File: config.mk
export PLATFORM = asap7
export DESIGN_NAME = uop_sequencer
export DESIGN_NICKNAME = d
export VERILOG_FILES = /design/src/rtl/bat_pkg.sv /design/src/rtl/flag_reg.sv /design/src/rtl/uop_sequencer.sv
export SDC_FILE = /design/constraint.sdc
export NUM_CORES = 1
export LEC_CHECK = 0
export ABC_AREA = 1
export ABC_CLOCK_PERIOD_IN_PS = 450
export BUFFER_PORTS_ARGS = -buffer_cell BUFx4_ASAP7_75t_R
export CORE_MARGIN = 2.5
export CORE_UTILIZATION = 29
export CORNER = BC
export DETAILED_ROUTE_END_ITERATION = 16
export PLACE_DENSITY_LB_ADDON = 0.3
export SLEW_MARGIN = 20
export SYNTH_ARGS = -nofsm -noshare
export SYNTH_HDL_FRONTEND = slang
export SYNTH_SLANG_ARGS = --single-unit
File: constraint.sdc
# times in ps, capacitances in fF
create_clock -name CLK -period 450 [get_ports CLK]
set_clock_uncertainty 20 [all_clocks]
set_input_delay 67.5 -clock CLK [delete_from_list [all_inputs] [get_ports CLK]]
set_output_delay 67.5 -clock CLK [all_outputs]
set_load 10 [all_outputs]
File: src/rtl/bat_pkg.sv
// Shared definitions for the BatAmateur control path.
// Holds the uOP index constants used by uop_sequencer, controller_rom and the
// benches, and the sequencer state encoding.
package bat_pkg;

   localparam logic [2:0] UOP_FETCH      = 3'd0;
   localparam logic [2:0] UOP_DECODE     = 3'd1;
   localparam logic [2:0] UOP_FIRST_EXEC = 3'd2;
   localparam logic [2:0] UOP_IDLE       = 3'd7;

   typedef enum logic [1:0] {
      SEQ_IDLE   = 2'd0,
      SEQ_EXEC   = 2'd1,
      SEQ_RETIRE = 2'd2,
      SEQ_FAULT  = 2'd3
   } seq_state_t;

   // True for the uOPs where the ROM's completion/flag requests are honoured.
   function automatic logic is_exec_uop(input logic [2:0] uop,
                                        input logic [2:0] last_uop);
      return (uop >= UOP_FIRST_EXEC) && (uop <= last_uop);
   endfunction

endpackage

File: src/rtl/flag_reg.sv
// Two-bit ALU flag register: loads zero/carry when load is high, otherwise holds.
// Ports:
//   clk, rst            clock and asynchronous active-high clear
//   load                capture enable
//   zero_in, cout_in    live ALU flags
//   zero_flag, cout_flag  latched flags
module flag_reg (
   input  logic clk,
   input  logic rst,
   input  logic load,
   input  logic zero_in,
   input  logic cout_in,
   output logic zero_flag,
   output logic cout_flag
);

   always_ff @(posedge clk or posedge rst) begin
      if (rst) begin
         zero_flag <= 1'b0;
         cout_flag <= 1'b0;
      end else if (load) begin
         zero_flag <= zero_in;
         cout_flag <= cout_in;
      end
   end

endmodule

File: src/rtl/uop_sequencer.sv
// Micro-operation sequencer for the BatAmateur core.
// Owns the uOP counter that indexes controller_rom, runs the
// fetch/decode/execute/retire loop, latches ALU flags on the ROM's request and
// provides run / single-step / halt control plus a sticky watchdog fault.
// Ports:
//   CLK, RESET            clock, asynchronous active-high reset
//   RUN, STEP             front-panel continuous run level / single-step pulse
//   RESET_uOP, READ_FLAGS completion and flag-capture requests from the ROM
//   ALU_ZERO, ALU_COUT    live ALU flags
//   uOP                   current micro-op index to the ROM
//   ZERO_FLAG, COUT_FLAG  latched flags to the ROM
//   HALTED, INSTR_DONE, FAULT, INSTR_COUNT  status
//
// state  | meaning
// IDLE   | halted at uOP 7, waiting for RUN or STEP
// EXEC   | stepping uOPs 0..LAST_UOP of the current instruction
// RETIRE | one cycle at uOP 7 while the ROM drops its latched requests
// FAULT  | watchdog tripped, uOP 7, only RESET leaves
module uop_sequencer
   import bat_pkg::*;
#(
   parameter int COUNT_W  = 16,
   parameter int LAST_UOP = 6
) (
   input  logic               CLK,
   input  logic               RESET,
   input  logic               RUN,
   input  logic               STEP,
   input  logic               RESET_uOP,
   input  logic               READ_FLAGS,
   input  logic               ALU_ZERO,
   input  logic               ALU_COUT,
   output logic [2:0]         uOP,
   output logic               ZERO_FLAG,
   output logic               COUT_FLAG,
   output logic               HALTED,
   output logic               INSTR_DONE,
   output logic               FAULT,
   output logic [COUNT_W-1:0] INSTR_COUNT
);

   localparam logic [2:0] LAST = 3'(LAST_UOP);

   seq_state_t state, state_nxt;
   logic [2:0] uop_nxt;
   logic       cont, cont_nxt;
   logic       retire_now;
   logic       flag_load;

   always_ff @(posedge CLK or posedge RESET) begin
      if (RESET) begin
         state       <= SEQ_IDLE;
         uOP         <= UOP_IDLE;
         cont        <= 1'b0;
         INSTR_COUNT <= '0;
      end else begin
         state <= state_nxt;
         uOP   <= uop_nxt;
         cont  <= cont_nxt;
         // Counted on the completing edge so the value is already updated
         // during the RETIRE cycle that raises INSTR_DONE.
         if (retire_now)
            INSTR_COUNT <= INSTR_COUNT + COUNT_W'(1);
      end
   end

   always_comb begin
      state_nxt  = state;
      uop_nxt    = uOP;
      cont_nxt   = cont;
      retire_now = 1'b0;
      case (state)
         SEQ_IDLE: begin
            uop_nxt = UOP_IDLE;
            if (RUN) begin
               state_nxt = SEQ_EXEC;
               uop_nxt   = UOP_FETCH;
               cont_nxt  = 1'b1;
            end else if (STEP) begin
               state_nxt = SEQ_EXEC;
               uop_nxt   = UOP_FETCH;
               cont_nxt  = 1'b0;
            end
         end
         SEQ_EXEC: begin
            // Fetch and decode always advance: the ROM's latched requests may
            // still be stale from the previous instruction there.
            if (uOP < UOP_FIRST_EXEC) begin
               uop_nxt = uOP + 3'd1;
            end else if (RESET_uOP) begin
               state_nxt  = SEQ_RETIRE;
               uop_nxt    = UOP_IDLE;
               retire_now = 1'b1;
            end else if (uOP >= LAST) begin
               state_nxt = SEQ_FAULT;
               uop_nxt   = UOP_IDLE;
            end else begin
               uop_nxt = uOP + 3'd1;
            end
         end
         SEQ_RETIRE: begin
            if (cont && RUN) begin
               state_nxt = SEQ_EXEC;
               uop_nxt   = UOP_FETCH;
            end else begin
               state_nxt = SEQ_IDLE;
               uop_nxt   = UOP_IDLE;
            end
         end
         SEQ_FAULT: begin
            uop_nxt = UOP_IDLE;
         end
         default: begin
            state_nxt = SEQ_IDLE;
            uop_nxt   = UOP_IDLE;
         end
      endcase
   end

   assign flag_load = (state == SEQ_EXEC) && READ_FLAGS && is_exec_uop(uOP, LAST);

   flag_reg u_flag_reg (
      .clk       (CLK),
      .rst       (RESET),
      .load      (flag_load),
      .zero_in   (ALU_ZERO),
      .cout_in   (ALU_COUT),
      .zero_flag (ZERO_FLAG),
      .cout_flag (COUT_FLAG)
   );

   // Decoded straight from the state register, so still glitch-free and
   // independent of any input.
   assign HALTED     = (state == SEQ_IDLE) || (state == SEQ_FAULT);
   assign INSTR_DONE = (state == SEQ_RETIRE);
   assign FAULT      = (state == SEQ_FAULT);

endmodule

==> out/metrics.cfg, run 1 <==
[run_status]
outcome = finished, final reports clean

[clock_network]
cts_tree = done
cts_root_buffer = BUFx2
cts_inserted_buffers = 3
clkSlewWorstSetupHoldPaths_ps = 30
postCtsHoldBufs = 0
clkSinkCount = 24
cts_buffer_depth = 2
post_cts_resized = 0
htreeDepth = 1
postCtsSetupRepairBufs = 0
clk_latency_ps = 37

[place]
port_buffers = 31
placed_cells = 267
hpwl_um = 328
place_congestion = 0.521

[timing]
report.final.slew_viol_count = 0
slew-limit-headroom = 0.522
worst_pin_slew_ps = 153
finalHoldViolations = 0
fin_setup_tns_ps = 0
final.min_clock_period_ps = 285
max_freq_mhz = 3510
rsz0062_at_grt = false
setup_viol = 0
fin_crit_sh = 0.632

[logic_synthesis]
ys_seq_area_frac = 0.413
netlist_area_um2 = 22.0
ys.flop_type = DFFASRHQNx1
yosysUniqueCellTypes = 28
yosys_warnings = 1
yosys-top-cells-area = DFFASRHQNx1, NAND2x1, NOR2x1
syn_inst = 153
avgSynthCellArea_um2 = 0.144
synth-async-reset-ratio = 1.00
synth_seq_cells = 24
yosysTopAreaCellShare = 0.413
synth_area_leader_cell = DFFASRHQNx1

[drt]
initialDrtViolationCount = 19
wire_per_inst_um = 1.43
vias_per_cell = 4.88
vias = 1323
drt_wl_total_um = 388
postRouteAntennaNets = 0
drtPass1Iterations = 2
drcViolationCount = 0

[die]
die_w_um = 13.7
ios = 32
dieHeight_um = 13.7
rows = 31
coreArea_um2 = 72.3
die_area_um2 = 188
start_util = 0.305

[pwr]
p_per_area_mw_per_mm2 = 17200
ir_drop_mv = 3.48
leakage_nw = 15.7

[final_layout]
area_growth_pct = 27.1
utilization = 0.387
fin_nets = 218
diodes = 0
drive_above_1_share = 0.325
layout_common_cells = INVx1, BUFx4, DFFASRHQNx1, TIEHIx1, NAND2x1
nFillCells = 382
regArea_um2 = 9.10
stdcell_count = 271
multi_input_area_um2 = 10.8

[worst_setup_path]
cp_max_fo = 7
critPathKind = flip-flop to output port
required_ps = 363
cp_slowest_cell = DFFASRHQNx1
cp-end-kind = output port
critPathArrivalTime_ps = 197
worstPathCellList = INVx8 > NAND2x1 > AND2x2 > BUFx4
cpPeakStageDelay_ps = 80
critPathLaunchType = flip-flop

[global_route]
grt_max_degree = 25
grt_usage = 0.0257
gr-total-overflow = 0
grt_pass1_vias = 1277
grt_pass1_wl_um = 632

[run]
maxCapViolCount = 0

[worst_hold_path]
worstHoldPathType = flip-flop to flip-flop

[worst max-delay path: cells and delay by family, from the launching register on]
family                 cells  cell delay [ps]
flip-flops                 1               80
AND/OR/NAND/NOR            2               39
buffers and inverters      2               39
[path summary, 6_finish.rpt]
check	from	end	slack, ps	depth (start not counted)
hold reg to reg	u_flag_reg.cout_flag$_DFFE_PP0P_	u_flag_reg.cout_flag$_DFFE_PP0P_	18	1
min in group asynchronous	RESET	INSTR_COUNT[1]$_DFFE_PP0P_	49	2
max in group asynchronous	RESET	uOP[2]$_DFF_PP1_	304	2
setup / recovery	state[0]$_DFFE_PP0P_	HALTED	165	4
hold / removal	u_flag_reg.cout_flag$_DFFE_PP0P_	u_flag_reg.cout_flag$_DFFE_PP0P_	18	1
setup reg to reg	state[1]$_DFFE_PP0P_	INSTR_COUNT[11]$_DFFE_PP0P_	221	6
[cell families (layout without fill, tap and decap cells)]
logic type | Yosys count | count (layout) | share of synthesized area
other cells | 1 | 24 | 0.00199
flops | 24 | 24 | 0.413
xor+xnor | 11 | 11 | 0.0814
buf+inv | 37 | 70 | 0.0953
simple gates | 58 | 58 | 0.304
compound gates | 22 | 22 | 0.105
[Yosys cell counts, types with 2 or more instances]
cell and number:
AND2x2 3, AO21x1 8, AOI21x1 5, DFFASRHQNx1 24
INVx1 31, INVx2 2, NAND2x1 19, NAND2x2 3
NAND3x1 3, NAND3x2 3, NOR2x1 16, NOR2x2 5
NOR3x1 3, OA211x2 2, OA21x2 2, OAI21x1 4
XOR2x1 2, XOR2x2 8
[registers in the layout, summed over array words and instances, names as in the netlist]
signal,count
u_flag_reg.zero_flag,1
state,2
cont,1
u_flag_reg.cout_flag,1
INSTR_COUNT,16
uOP,3
[layout make-up]
class	count	area share
repair buffers	31	0.113
inverters	35	0.0604
well taps	62	0.0646
flip-flops and latches	24	0.325
clock buffers	4	0.0141
multi-input cells	91	0.385
tie cells	24	0.0375
[where the power goes]
group          leakage [nW]  switching, mW  internal, mW
Sequential             2.83         0.0328         0.108
Clock                 0.283         0.0247        0.0191
Combinational          12.6          0.188         0.110
Total                  15.7          0.245         0.237
[per-layer routing]
metal,global-route usage,vias up,wire length (um),part of all wire
M1,-,541,-,-
M2,0.0553,701,161,0.41
M3,0.0444,63,165,0.43
M4,0.0167,18,43,0.11
M5,0.0103,0,16,0.041
M6,0,0,0,0
M7,0,-,0,0
[through the flow]
stage | total power, mW | hold slack, ps | setup WS, ps | cell area [um2]
after CTS | 0.488 | 18.6 | 165 | 28.0
after floorplan | 0.391 | 16.9 | 246 | 23.0
final | 0.483 | 18.2 | 165 | 28.0
after global routing | 0.500 | 19.9 | 159 | 28.0
after global placement | 0.445 | 17.8 | 210 | 27.6
after detailed placement | 0.445 | 18.1 | 209 | 27.6
No activity file was read; power rests on OpenSTA's default activity.
==> run 2, diff against run 1 <==
--- a/config.mk
+++ b/config.mk
@@ -5,8 +5,8 @@
 export SDC_FILE = /design/constraint.sdc
 export NUM_CORES = 1
 export LEC_CHECK = 0
-export ABC_AREA = 1
-export ABC_CLOCK_PERIOD_IN_PS = 450
+export ABC_AREA = 0
+export ABC_CLOCK_PERIOD_IN_PS = 300
 export BUFFER_PORTS_ARGS = -buffer_cell BUFx4_ASAP7_75t_R
 export CORE_MARGIN = 2.5
 export CORE_UTILIZATION = 29
==> constraint.sdc (replaced) <==
# times in ps, capacitances in fF
create_clock -name CLK -period 300 [get_ports CLK]
set_clock_uncertainty 20 [all_clocks]
set_input_delay 45 -clock CLK [delete_from_list [all_inputs] [get_ports CLK]]
set_output_delay 45 -clock CLK [all_outputs]
set_load 10 [all_outputs]
==> out/metrics.cfg, run 2 <==
[run_status]
outcome = finished, final reports clean

[drt]
initialDrtViolationCount = 60
drcViolationCount = 0
m4_length_um = 60
drt_wl_total_um = 382
wl_m2_um = 146
vias_per_cell = 5.41
postRouteAntennaNets = 0
drtPass1Iterations = 2
wl_m3_um = 167
wire_per_inst_um = 1.59
vias = 1305

[worst_setup_path]
worstPathCellList = INVx1 > AND2x2 > NOR2x1 > BUFx4
required_ps = 235
r2r_cells = 4
cp_max_fo = 10
critPathLaunchType = flip-flop
r2r_setup_slack_ps = 57
worst_r2r_endpoint = INSTR_COUNT[3]$_DFFE_PP0P_
rr_startpoint = uOP[1]$_DFF_PP1_
critPathLaunch = state[0]$_DFFE_PP0P_
cp_slowest_cell = DFFASRHQNx1
critPathArrivalTime_ps = 183
cpPeakStageDelay_ps = 69
cp-end-kind = output port
critPathKind = flip-flop to output port

[clock_network]
post_cts_resized = 0
postCtsSetupRepairBufs = 0
postCtsHoldBufs = 0
cts_buffer_depth = 2
htreeDepth = 1
cts_inserted_buffers = 3
clkSlewWorstSetupHoldPaths_ps = 31
clk_latency_ps = 37
cts_root_buffer = BUFx2
cts_tree = done
clkSinkCount = 24

[logic_synthesis]
yosys-top-cells-area = DFFASRHQNx1, INVx1, XNOR2x2
avgSynthCellArea_um2 = 0.145
ys.flop_type = DFFASRHQNx1
netlist_area_um2 = 19.0
synth_seq_cells = 24
synth_common_cells = INVx1, DFFASRHQNx1, OR4x1
yosysTopAreaCellShare = 0.479
syn_inst = 131
synth_area_leader_cell = DFFASRHQNx1
synthAdderAreaFrac = 0.00691
synth_xor_area_frac = 0.0968
yosysUniqueCellTypes = 28
synth_most_common_cell = INVx1
synth_comb_area_leader = simple AND/OR/NAND/NOR gates
synth_compound_area_frac = 0.0822
ys_seq_area_frac = 0.479
yosys_warnings = 1
synth-async-reset-ratio = 1.00
synth_simple_gate_area_frac = 0.226

[worst_hold_path]
worstHoldPathType = primary input to flip-flop
holdPathEnd = u_flag_reg.zero_flag$_DFFE_PP0P_
hold_path_depth = 2
min_from = ALU_ZERO

[place]
hpwl_um = 304
port_buffers = 31
place_congestion = 0.511
placed_cells = 237

[global_route]
grt_usage = 0.0283
grt_max_degree = 25
grt_pass1_wl_um = 621
gr-total-overflow = 0
grt_pass1_vias = 1217

[die]
die_area_um2 = 171
rows = 29
die_w_um = 13.1
ios = 32
coreArea_um2 = 63.0
dieHeight_um = 13.1
start_util = 0.301

[timing]
finalHoldViolations = 0
fin_setup_tns_ps = 0
fin_crit_sh = 0.828
final.min_clock_period_ps = 248
report.final.slew_viol_count = 0
rsz0062_at_grt = false
worst_pin_slew_ps = 155
slew-limit-headroom = 0.515
max_freq_mhz = 4030
setup_viol = 0

[final_layout]
drive_above_1_share = 0.306
stdcell_count = 241
fin_nets = 192
area_growth_pct = 28.9
layout_common_cells = INVx1, BUFx4, DFFASRHQNx1, TIEHIx1, OR4x1
utilization = 0.388
reg_top3 = INSTR_COUNT (16), uOP (3), state (2)
largest_register_ffs = 16
regMostFlops = INSTR_COUNT
diodes = 0

[pwr]
p_per_area_mw_per_mm2 = 7680
clock_power_share = 0.291
internal-power_mw = 0.125
swShare = 0.335
ir_drop_mv = 1.74
p_seq_frac = 0.533
power_switching_mw = 0.0630
pwr-share-comb = 0.177
leakage_nw = 14.1

[run]
maxCapViolCount = 0

run 2: cell count changes in the layout (fill, tap and decap cells not counted), sizes merged, moves of 5 or more:
cell | before | now
OR5 | 0 | 6
XOR2 | 10 | 0
XNOR2 | 1 | 11
NOR2 | 21 | 4
OR4 | 1 | 8
NAND3 | 6 | 0
OR3 | 0 | 5
NAND2 | 22 | 5
run 2: how the worst max path moves through the flow:
stage	endpoint	slack (ps)	cells past startpoint
6_report	HALTED	52	4
5_1_grt	HALTED	45	4
4_1_cts	HALTED	51	4
3_5_place_dp	INSTR_COUNT[3]$_DFFE_PP0P_	63	4
3_3_place_gp	INSTR_COUNT[3]$_DFFE_PP0P_	65	4
2_1_floorplan	INSTR_COUNT[10]$_DFFE_PP0P_	95	6
run 2: logic make-up after synthesis:
group,Yosys count
DFF,24
xor gates and xnor gates,11
and+or+nand+nor,42
other,1
buffers and inverters,37
adders and majority gates,1
AOI/OAI and AO/OA,15
run 2: power by group through the flow:
stage	logic, mW	clock network, mW	registers (mW)
finish	0.0332	0.0546	0.100
global route	0.0349	0.0596	0.100
CTS	0.0337	0.0566	0.100
detailed placement	0.0336	0	0.103
global placement	0.0336	0	0.103
floorplan	0.0233	0	0.103
run 2: routing by layer:
| metal | vias up | track usage | part of all wire |
|---|---|---|---|
| M1 | 499 | - | - |
| M2 | 723 | 0.0618 | 0.38 |
| M3 | 71 | 0.0493 | 0.44 |
| M4 | 12 | 0.0241 | 0.16 |
| M5 | 0 | 0.00457 | 0.016 |
| M6 | 0 | 0 | 0 |
| M7 | - | 0 | 0 |
run 2: final cells by class:
class	instances	area (um2)
Fill cell	340	38.5
Sequential cell	24	9.10
Multi-Input combinational cell	69	7.81
Timing Repair Buffer	31	3.16
Tap cell	58	1.69
Inverter	31	1.36
Tie cell	24	1.05
Clock buffer	3	0.219
Clock inverter	1	0.0729
run 2: critical path: cells and delay by family (launching register included):
kind / cells / cell delay [ps]
buffers and inverters: 2 / 42
DFF: 1 / 69
and+or+nand+nor: 2 / 32
run 2: stage by stage:
step / power, mW / hold slack [ps] / instance area [um2] / setup slack, ps
final: 0.188 / 4.81 / 24.5 / 51.6
after global routing: 0.195 / 1.83 / 24.5 / 45.1
after CTS: 0.190 / 3.65 / 24.5 / 50.7
after detailed placement: 0.137 / 23.3 / 24.2 / 63.2
after global placement: 0.137 / 23.0 / 24.2 / 65.3
after floorplan: 0.126 / 20.6 / 20.0 / 94.7
==> run 3, diff against run 2 <==
--- a/config.mk
+++ b/config.mk
@@ -6,7 +6,7 @@
 export NUM_CORES = 1
 export LEC_CHECK = 0
 export ABC_AREA = 0
-export ABC_CLOCK_PERIOD_IN_PS = 300
+export ABC_CLOCK_PERIOD_IN_PS = 210
 export BUFFER_PORTS_ARGS = -buffer_cell BUFx4_ASAP7_75t_R
 export CORE_MARGIN = 2.5
 export CORE_UTILIZATION = 29
==> constraint.sdc (replaced) <==
# times in ps, capacitances in fF
create_clock -name CLK -period 210 [get_ports CLK]
set_clock_uncertainty 20 [all_clocks]
set_input_delay 31.5 -clock CLK [delete_from_list [all_inputs] [get_ports CLK]]
set_output_delay 31.5 -clock CLK [all_outputs]
set_load 10 [all_outputs]
==> out/metrics.cfg, run 3 (synthesis gave the netlist of run 2 again) <==
[run_status]
outcome = finished, final reports clean

[global_route]
grt_max_degree = 15
grt_pass1_wl_um = 622
grt_usage = 0.0286
grt_pass1_vias = 1232
gr-total-overflow = 0

[worst_setup_path]
r2r_cells = 5
required_ps = 159
critPathArrivalTime_ps = 152
cp_max_fo = 4
critPathKind = flip-flop to output port
cp-end-kind = output port
critPathLaunchType = flip-flop
r2r_setup_slack_ps = 8

[clock_network]
cts_buffer_depth = 2
cts_tree = done
cts_root_buffer = BUFx2
clkSinkCount = 24
cts_inserted_buffers = 3
htreeDepth = 1
clk_latency_ps = 38
clkSlewWorstSetupHoldPaths_ps = 34

[drt]
m4_length_um = 66
drtPass1Iterations = 2
wire_per_inst_um = 1.50
postRouteAntennaNets = 0
drcViolationCount = 0
initialDrtViolationCount = 69
vias = 1354
drt_wl_total_um = 392
wl_m2_um = 141
vias_per_cell = 5.19
wl_m3_um = 176

[final_layout]
final_common_cell = INVx1
nFillCells = 343
layout_common_cells = INVx1, BUFx4, DFFASRHQNx1, TIEHIx1, BUFx3
diodes = 0
finish.instance_area_um2 = 26.4
regMostFlops = INSTR_COUNT
area_growth_pct = 38.9
fin_nets = 212
regArea_um2 = 9.10
largest_register_ffs = 16
stdcell_count = 261
drive_above_1_share = 0.374
reg_top3 = INSTR_COUNT (16), uOP (3), state (2)
multi_input_area_um2 = 7.93

[timing]
final.min_clock_period_ps = 204
fin_crit_sh = 0.970
fin_hold_ws_ps = 2.00
setup_viol = 0
max_freq_mhz = 4910
finalWorstSetupSlack_ps = 6.33
slew-limit-headroom = 0.742
fin_setup_tns_ps = 0
worst_pin_slew_ps = 82.7
report.final.slew_viol_count = 0
finalHoldViolations = 0
rsz0062_at_grt = true

[place]
hpwl_um = 328
placed_cells = 249
port_buffers = 31
place_congestion = 0.513
pre_cts_ws_ps = 11.2
placed_area_um2 = 25.2

[die]
rows = 29
ios = 32
die_area_um2 = 171
die_w_um = 13.1
start_util = 0.301
dieHeight_um = 13.1
coreArea_um2 = 63.0

[run]
maxCapViolCount = 0

[pwr]
ir_drop_mv = 2.44
leakage_nw = 16.4
p_per_area_mw_per_mm2 = 10400

[worst_hold_path]
hold_path_depth = 3
worstHoldPathType = primary input to flip-flop

## run 3: changes by cell type in the layout (fill, tap and decap cells not counted)
cell    previous run  this run
AND2x2             6         4
BUFx3              0        16
BUFx4             31        29
BUFx6f             0         2
BUFx2              3         7
AND2x4             1         3
## run 3: report_power, final
part | total [mW] | leakage [nW] | internal, mW | switching (mW)
clock network | 0.0789 | 0.179 | 0.0224 | 0.0565
logic | 0.0520 | 13.3 | 0.0197 | 0.0323
registers | 0.142 | 2.93 | 0.139 | 0.00314
total | 0.273 | 16.4 | 0.181 | 0.0919
## run 3: worst max-delay path, stage by stage (launching register included)
cell and delay, ps:
DFFASRHQNx1 51, BUFx3 20, AND2x4 16, NOR2x1 8, BUFx6f 17
## run 3: final cells by class
cell class                      count  area share
Clock buffer                        3     0.00830
Clock inverter                      1     0.00277
Inverter                           31      0.0514
Multi-Input combinational cell     69       0.301
Sequential cell                    24       0.345
Tap cell                           58      0.0642
Tie cell                           24      0.0398
Timing Repair Buffer               51       0.188
## run 3: timing repair
item | in CTS | in global routing
pin swaps | 0 | 0
setup buffers | 4 | 0
endpoints found under the hold margin | 11 | 0
hold buffers | 4 | 0
endpoints found under the setup margin | 2 | 3
resized for setup | 1 | 5
## run 3: worst paths after layout
path / startpoint / end
max: state[0]$_DFFE_PP0P_ / HALTED
min: RUN / cont$_DFFE_PP0P_
max reg2reg: uOP[1]$_DFF_PP1_ / INSTR_COUNT[10]$_DFFE_PP0P_
min reg2reg: INSTR_COUNT[7]$_DFFE_PP0P_ / INSTR_COUNT[7]$_DFFE_PP0P_
max in group asynchronous: RESET / INSTR_COUNT[7]$_DFFE_PP0P_
min in group asynchronous: RESET / state[0]$_DFFE_PP0P_
## run 3: layer usage
layer	track usage	part of all wire
M2	0.0590	0.36
M3	0.0514	0.45
M4	0.0229	0.17
M5	0.00770	0.018
M6	0	0
M7	0	0
## run 3: metrics by stage
| stage | total power, mW | utilization |
|---|---|---|
| 6_report | 0.273 | 0.418 |
| 5_1_grt | 0.281 | 0.418 |
| 4_1_cts | 0.275 | 0.415 |
| 3_5_place_dp | 0.197 | 0.400 |
| 3_3_place_gp | 0.197 | 0.400 |
| 2_1_floorplan | 0.180 | - |
